==> config.mk <==
export PLATFORM = ihp-sg13g2
export DESIGN_NAME = square_from_root
export DESIGN_NICKNAME = d
export VERILOG_FILES = /design/src/rtl/square_pkg.sv /design/src/rtl/square_round.sv /design/src/rtl/square_from_root.sv
export SDC_FILE = /design/constraint.sdc
export NUM_CORES = 1
export LEC_CHECK = 0
export ABC_AREA = 1
export BUFFER_PORTS_ARGS = -buffer_cell sg13g2_buf_4
export CAP_MARGIN = 20
export CORE_UTILIZATION = 40
export DETAILED_ROUTE_END_ITERATION = 8
export GPL_ROUTABILITY_DRIVEN = 0
export HOLD_SLACK_MARGIN = 0.08
export PLACE_DENSITY_LB_ADDON = 0.3
export SETUP_SLACK_MARGIN = 0.1
export SLEW_MARGIN = 20
export SYNTH_ARGS = -nofsm -noshare
export SYNTH_HDL_FRONTEND = slang
export SYNTH_SLANG_ARGS = --single-unit
export TNS_END_PERCENT = 10
==> constraint.sdc <==
create_clock -name clk -period 6.4 [get_ports clk]
set_input_delay 0.32 -clock clk [delete_from_list [all_inputs] [get_ports clk]]
set_output_delay 0.32 -clock clk [all_outputs]
set_load 0.02 [all_outputs]
==> src/rtl/square_pkg.sv <==
// Shared definitions for the square-root / square pair: FSM encodings, default widths
// and the 8-bit saturation limit.
package square_pkg;

    localparam int SQ_W    = 16;
    localparam int SQ_FRAC = 8;

    localparam logic [7:0] SAT_LIMIT = 8'hFF;

    typedef enum logic [1:0] {
        IDLE = 2'd0,
        CALC = 2'd1,
        DONE = 2'd2
    } sq_state_t;

endpackage

==> src/rtl/square_round.sv <==
// Combinational round-half-up of a Q(2W-2FRAC).(2FRAC) square to its integer part,
// saturated to 8 bits.
module square_round
    import square_pkg::*;
#(
    parameter int W    = SQ_W,
    parameter int FRAC = SQ_FRAC
) (
    input  logic [2*W-1:0] value,
    output logic [7:0]     rounded
);

    localparam int IW = 2*W - 2*FRAC;

    // One spare bit so that rounding up the all-ones integer part cannot wrap.
    logic [IW:0] sum;

    always_comb begin
        sum     = {1'b0, value[2*W-1:2*FRAC]} + {{IW{1'b0}}, value[2*FRAC-1]};
        rounded = (sum > (IW+1)'(SAT_LIMIT)) ? SAT_LIMIT : sum[7:0];
    end

endmodule

==> src/rtl/square_from_root.sv <==
// Iterative shift-add squarer: Q(W-FRAC).FRAC root in, Q(2W-2FRAC).(2FRAC) square out,
// one multiplier bit per cycle. Optional rounded 8-bit output under SQUARE_ROUND_EN.
module square_from_root
    import square_pkg::*;
#(
    parameter int W    = SQ_W,
    parameter int FRAC = SQ_FRAC
) (
    input  logic           clk,
    input  logic           rst,
    input  logic           in_valid,
    output logic           in_ready,
    input  logic [W-1:0]   in_data,
    output logic           out_valid,
    input  logic           out_ready,
    output logic [2*W-1:0] out_data,
`ifdef SQUARE_ROUND_EN
    output logic [7:0]     out_int,
`endif
    output logic           busy
);

    localparam int CW = $clog2(W + 1);

    generate
        if ((FRAC < 1) || (FRAC > W)) begin : g_bad_frac
            $error("square_from_root: FRAC must lie in 1..W");
        end
    endgenerate

    sq_state_t       state, state_next;
    logic [2*W-1:0]  mcand;
    logic [W-1:0]    mplr;
    logic [2*W-1:0]  acc;
    logic [2*W-1:0]  acc_next;
    logic [CW-1:0]   cnt;
    logic            last;

    assign acc_next = acc + (mplr[0] ? mcand : '0);
    assign last     = (cnt == CW'(W - 1));

    // NOTE: state-holding blocks use non-blocking assignments only, so every register
    // samples the pre-edge values regardless of block ordering.
    always_ff @(posedge clk) begin
        if (rst) state <= IDLE;
        else     state <= state_next;
    end

    // NOTE: every output of this block gets a default first, so no path leaves one
    // unassigned and no latch is inferred.
    always_comb begin
        state_next = state;
        in_ready   = 1'b0;
        out_valid  = 1'b0;
        busy       = 1'b0;
        case (state)
            IDLE: begin
                in_ready = 1'b1;
                if (in_valid) state_next = CALC;
            end
            CALC: begin
                busy = 1'b1;
                if (last) state_next = DONE;
            end
            DONE: begin
                busy      = 1'b1;
                out_valid = 1'b1;
                if (out_ready) state_next = IDLE;
            end
            default: state_next = IDLE;
        endcase
    end

`ifdef SQUARE_ROUND_EN
    logic [7:0] round_val;

    square_round #(.W(W), .FRAC(FRAC)) u_round (
        .value   (acc_next),
        .rounded (round_val)
    );
`endif

    always_ff @(posedge clk) begin
        if (rst) begin
            mcand    <= '0;
            mplr     <= '0;
            acc      <= '0;
            cnt      <= '0;
            out_data <= '0;
`ifdef SQUARE_ROUND_EN
            out_int  <= '0;
`endif
        end else begin
            case (state)
                IDLE: begin
                    if (in_valid) begin
                        mcand <= {{W{1'b0}}, in_data};
                        mplr  <= in_data;
                        acc   <= '0;
                        cnt   <= '0;
                    end
                end
                CALC: begin
                    acc   <= acc_next;
                    mcand <= mcand << 1;
                    mplr  <= mplr >> 1;
                    cnt   <= cnt + 1'b1;
                    // The last partial product is folded in on the same edge that publishes.
                    if (last) begin
                        out_data <= acc_next;
`ifdef SQUARE_ROUND_EN
                        out_int  <= round_val;
`endif
                    end
                end
                default: ;
            endcase
        end
    end

endmodule

==> impl_metrics.tcl, run 1 <==
set metrics [dict create \
    setup_slack_ns 3.51 \
    area_growth_pct 27.0 \
    ys_types 31 \
    cts_setup_buffers 0 \
    max_freq_mhz 346 \
    routedWlPerCell_um 20.7 \
    reg2reg_to "acc[28]$_SDFFE_PP0P_" \
    grt_pass1_wl_um 34400 \
    yosysTopAreaCellShare_pct 49.3 \
    cpMaxStageDelayCell "dfrbpq_1" \
    initial_core_util_pct 40.6 \
    cellPowerDensity_nw_per_um2 144 \
    finalCritPeriodShare_pct 45.2 \
    rr_worst_depth 30 \
    cp_top_family "simple AND/OR/NAND/NOR gates" \
    dp.cells 981 \
    vias_per_cell 5.38 \
    port_buffers 54 \
    routed_wl_um 21500 \
    n_tap_cell 0 \
    place_ws_ns 3.53 \
    ios 55 \
    finalSetupTns_ns 0 \
    track_usage_pct 6.89 \
    clock_tree.htree_level_count 5 \
    p_switching_uw 356 \
    diodes 0 \
    switching_share_pct 16.5 \
    min_from "rst" \
    die-area_um2 42800 \
    intPower_uw 1800 \
    p_leak_uw 0.964 \
    synthFlopType "dfrbpq_1" \
    yosys_warnings 1 \
    rows 45 \
    cts_root_buffer "buf_8" \
    synth_area_um2 11800 \
    violations "max-fanout violations" \
    worstPathRequired_ns 6.63 \
    synth_top_area_cell "dfrbpq_1" \
    min_path_cells 2 \
    holdPathEnd "acc[31]$_SDFFE_PP0P_" \
    clock_path_buffers 3 \
    stdcell_count 1041 \
    drc 0 \
    drive_gt1_share_pct 13.4 \
    finalSetupViolCount 0 \
    cts_tree "built" \
    grt_pass1_vias 5876 \
    synth_seq_cells 119 \
    path_clk_slew_ns 0.02 \
    critPathMaxStageDelay_ns 0.25 \
    insertion_delay_ns 0.38 \
    num_vias 5602 \
    rsz0062_at_grt "false" \
    cts_buffers 49 \
    cp_common_cell "nand2_2" \
    cp.arrival_ns 3.13 \
    power.total_uw 2160 \
    clock_sinks 119 \
    maxSlewViolCount 0 \
    antenna_found_initial 0 \
    hp-class "input pin to register" \
    start_kind "register" \
    avgSynthCellArea_um2 14.9 \
    overflow 0 \
    clkPwrFrac_pct 48.1 \
    worst-r2r-setup-slack_ns 3.51 \
    end_kind "register" \
    p_comb_share_pct 3.7 \
    max-cap-violations 0 \
    synthCells 796 \
    slew_headroom_pct 79.6 \
    firstDrtPassIters 4 \
    r2r-start "mplr[0]$_SDFFE_PP0P_" \
    period_needed_ns 2.89 \
    ant_nets 0 \
    p_seq_share_pct 48.1 \
    status "complete, but fails checks" \
    crit_buf_inv 2 \
    finClkSkew_ns 0.0269 \
    tightest_slew_ns 0.510 \
    die_h_um 207 \
    max-vdd-ir-drop_mv 2.73 \
    dpl.hpwl_um 16900 \
    yosysMostFrequentCell "dfrbpq_1" \
    worstSetupPathType "register to register" \
    nNetsFinal 1054 \
    cp_max_fo 8 \
    core_area_um2 29100 \
    synth_top_cells_by_area "dfrbpq_1, a21oi_1, nand2_1" \
    grt_max_degree 17 \
    ys_top_cells_by_count "dfrbpq_1, a21oi_1, nand2_1" \
    drv_fanout 1 \
    drt_iter0_markers 182 \
    ys_seq_area_share_pct 49.3 \
    die_x_um 207 \
    hold_viol 0 \
]
how the worst max path moves through the flow:
stage,from,end,slack [ns],depth (start not counted)
3_5_place_dp,mplr[0]$_SDFFE_PP0P_,acc[30]$_SDFFE_PP0P_,3.53,30
2_1_floorplan,mplr[0]$_SDFFE_PP0P_,acc[28]$_SDFFE_PP0P_,4.10,31
6_report,mplr[0]$_SDFFE_PP0P_,acc[28]$_SDFFE_PP0P_,3.51,30
5_1_grt,mplr[0]$_SDFFE_PP0P_,acc[30]$_SDFFE_PP0P_,3.16,30
3_3_place_gp,mplr[0]$_SDFFE_PP0P_,acc[30]$_SDFFE_PP0P_,3.65,30
4_1_cts,mplr[0]$_SDFFE_PP0P_,acc[28]$_SDFFE_PP0P_,3.53,30
sequential cells by signal, summed over array words and instances, names as in the netlist:
| name | count |
|---|---|
| state | 2 |
| acc | 32 |
| mcand | 32 |
| mplr | 16 |
| cnt | 5 |
| out_data | 32 |
worst reg2reg max path, delay by kind of cell, from the launching register on:
kind	cells	stage delay (ns)
flops	1	0.25
buf+inv	2	0.37
compound gates	3	0.35
simple gates	25	1.81
cell type report:
type	instances	area [µm²]
inverter	93	512
timing repair buffer	114	1240
sequential	119	5830
clock buffer	49	1500
clock inverter	9	49.0
multi-input combinational	538	5020
tie	119	864
fill	1706	14100
what timing repair did:
item / 4_1_cts / 5_1_grt
hold buffers: 0 / 2
hold endpoints to repair: 0 / 2
resized for setup: 0 / 0
cell families after synthesis:
group                     share of synthesized area (%)
buffers and inverters                              8.19
other                                            0.0614
xor gates and xnor gates                           3.19
and+or+nand+nor                                    21.5
AOI/OAI and AO/OA                                  17.8
DFF                                                49.3
placed cells by master, fill, tap and decap left out, types with 2 or more instances in the layout:
cell,Yosys,layout
a21o_1,5,5
a21oi_1,97,97
a21oi_2,4,4
a221oi_1,21,21
a22oi_1,26,26
and2_1,6,6
and3_1,8,8
buf_1,36,58
buf_16,1,16
buf_4,1,54
buf_8,5,33
dfrbpq_1,119,119
dlygate4sd3_1,0,2
inv_1,92,101
nand2_1,96,96
nand2_2,30,30
nand2b_1,32,32
nand3_1,20,20
nand3b_1,4,4
nor2_1,74,74
nor2b_1,8,8
nor3_1,19,19
nor4_1,2,2
o21ai_1,57,57
tiehi,1,119
xnor2_1,14,14
xor2_1,12,12
power groups by stage:
| stage | Clock (µW) | Combinational (µW) | Sequential (µW) |
|---|---|---|---|
| floorplan | 0 | 59.9 | 1040 |
| global placement | 0 | 78.8 | 1050 |
| finish | 1040 | 80.8 | 1040 |
| detailed placement | 0 | 79.3 | 1050 |
| CTS | 1050 | 79.6 | 1040 |
| global route | 1090 | 91.5 | 1040 |
layer usage:
metal / track usage [%] / vias up / wire, µm
Metal5: 0 / - / 0
Metal4: 0 / 0 / 280
Metal3: 12.3 / 58 / 10400
Metal2: 15.5 / 2447 / 10800
Metal1: - / 3097 / -
metrics by stage:
stage / area, µm² / util (%) / hold slack [ns]
2_1_floorplan: 12700 / - / 0.278
3_3_place_gp: 13400 / 46.1 / 0.294
3_5_place_dp: 13400 / 46.1 / 0.291
4_1_cts: 15000 / 51.4 / 0.0955
5_1_grt: 15000 / 51.5 / 0.0814
6_report: 15000 / 51.5 / 0.125
No activity file was read; power rests on OpenSTA's default activity.
==> run 2: changes to the inputs <==
- clock period: 6.4 -> 3 ns (I/O delays scaled with it)
==> run 2 against run 1 <==
Effect of this change:
- the flow still finishes with violations (max-fanout violations)
- sequential share of layout area fell by 0.64 points
- hold slack improved by 0.10 ns
- non-clock buffer count rose by 15
- combinational power rose by 130%
- clock power rose by 110%
==> impl_metrics.tcl, run 2 (same netlist as run 1, synthesis figures left out) <==
set metrics [dict create \
    wl_metal3_um 9970 \
    max-vdd-ir-drop_mv 3.60 \
    period_needed_ns 2.57 \
    violations "max-fanout violations" \
    stdcell_count 1056 \
    path_clk_slew_ns 0.03 \
    grt_pass1_vias 5753 \
    cpMaxStageDelayCell "dfrbpq_2" \
    antenna_found_initial 0 \
    intPower_uw 3850 \
    finalCritPeriodShare_pct 85.8 \
    switching_share_pct 16.5 \
    cts_setup_buffers 0 \
    metal4_length_um 382 \
    hold_viol 0 \
    dpl.hpwl_um 16200 \
    cp_common_cell "nand2_2" \
    overflow 0 \
    routedWlPerCell_um 20.2 \
    cp.arrival_ns 2.81 \
    p_leak_uw 0.957 \
    cts_tree "built" \
    max-cap-violations 0 \
    rsz0062_at_grt "false" \
    finClkSkew_ns 0.00606 \
    clkPwrFrac_pct 48.0 \
    critPathMaxStageDelay_ns 0.23 \
    drv_fanout 1 \
    p_seq_share_pct 48.0 \
    clock_tree.htree_level_count 5 \
    p_comb_share_pct 4.0 \
    drt_iter0_markers 195 \
    vias_per_cell 5.33 \
    cp_max_fo 8 \
    tightest_slew_ns 0.385 \
    top_regs "acc (32), mcand (32), out_data (32)" \
    maxSlewViolCount 0 \
    die-area_um2 42800 \
    drc 0 \
    core_area_um2 29100 \
    finalSetupViolCount 0 \
    status "complete, but fails checks" \
    crit_buf_inv 1 \
    insertion_delay_ns 0.37 \
    n_tap_cell 0 \
    port_buffers 54 \
    mostFrequentLayoutCell "tiehi" \
    die_h_um 207 \
    worstSetupPathType "register to register" \
    rows 45 \
    routed_wl_um 21400 \
    ios 55 \
    grt_max_degree 17 \
    cts_root_buffer "buf_8" \
    grt_pass1_wl_um 34300 \
    ant_nets 0 \
    clock_path_buffers 3 \
    finalSetupTns_ns 0 \
    cellPowerDensity_nw_per_um2 302 \
    area_growth_pct 29.1 \
    nNetsFinal 1069 \
    worstPathRequired_ns 3.24 \
    drive_gt1_share_pct 13.4 \
    num_vias 5631 \
    cts_buffers 49 \
    clock_sinks 119 \
    max_freq_mhz 389 \
    final_cell_mix "tiehi, dfrbpq_1, inv_1" \
    track_usage_pct 6.87 \
    slew_headroom_pct 84.6 \
    die_x_um 207 \
    metal2_length_um 11000 \
    hp-class "input pin to register" \
    start_kind "register" \
    firstDrtPassIters 4 \
    cp_top_family "simple AND/OR/NAND/NOR gates" \
    initial_core_util_pct 40.6 \
    diodes 0 \
    p_switching_uw 762 \
    end_kind "register" \
    dp.cells 980 \
]
-- run 2: cell types whose count changed in the layout (fill, tap and decap cells not counted), sizes merged --
cell / change
buf: -1
dlygate4sd3: +16
-- run 2: per-stage QoR --
step	hold WS (ns)	instance area, µm²	util, %	power [µW]	setup WS, ns
after floorplan	0.273	12700	-	2350	0.702
after global placement	0.292	13400	46.1	2400	0.401
after detailed placement	0.296	13400	46.1	2400	0.342
after CTS	0.217	15300	52.4	4640	0.319
after global routing	0.229	15300	52.4	4750	0.172
final	0.226	15300	52.4	4610	0.427
-- run 2: per-layer routing --
metal	track usage, %	part of all wire [%]	up-vias
Metal1	-	-	3131
Metal2	16.3	52	2428
Metal3	11.6	47	72
Metal4	0	1.8	0
Metal5	0	0	-
-- run 2: timing repair --
| item | CTS | global route |
|---|---|---|
| hold endpoints to repair | 35 | 0 |
| hold buffers | 18 | 0 |
| setup endpoints to repair | 0 | 6 |
| gates resized for setup | 0 | 2 |
-- run 2: tightest hold or removal path, stage by stage --
cell and delay, ns:
buf_4 0.06, o21ai_1 0.18, a22oi_1 0.12, nor2_1 0.04
-- run 2: final cells by class --
| class | count | area (µm²) |
|---|---|---|
| flip-flops and latches | 119 | 5830 |
| inverters | 93 | 512 |
| clock inverters | 9 | 49.0 |
| repair buffers | 129 | 1490 |
| clock buffers | 49 | 1500 |
| tie cells | 119 | 864 |
| fillers | 1675 | 13900 |
| multi-input cells | 538 | 5020 |
-- run 2: worst paths after layout --
path,startpoint,endpoint,slack [ns],cells after the start
worst max register to register,mplr[0]$_SDFFE_PP0P_,acc[30]$_SDFFE_PP0P_,0.43,30
worst max-delay path,mplr[0]$_SDFFE_PP0P_,acc[30]$_SDFFE_PP0P_,0.43,30
worst min-delay path,in_valid,mcand[31]$_SDFFE_PP0P_,0.23,4
worst min register to register,out_data[1]$_SDFFE_PP0P_,out_data[1]$_SDFFE_PP0P_,0.30,2
-- run 2: power groups by stage --
stage	sequential, µW	combinational, µW	clock [µW]
after detailed placement	2230	168	0
after global routing	2220	209	2330
final	2210	185	2210
after floorplan	2220	128	0
after global placement	2230	168	0
after CTS	2210	184	2240
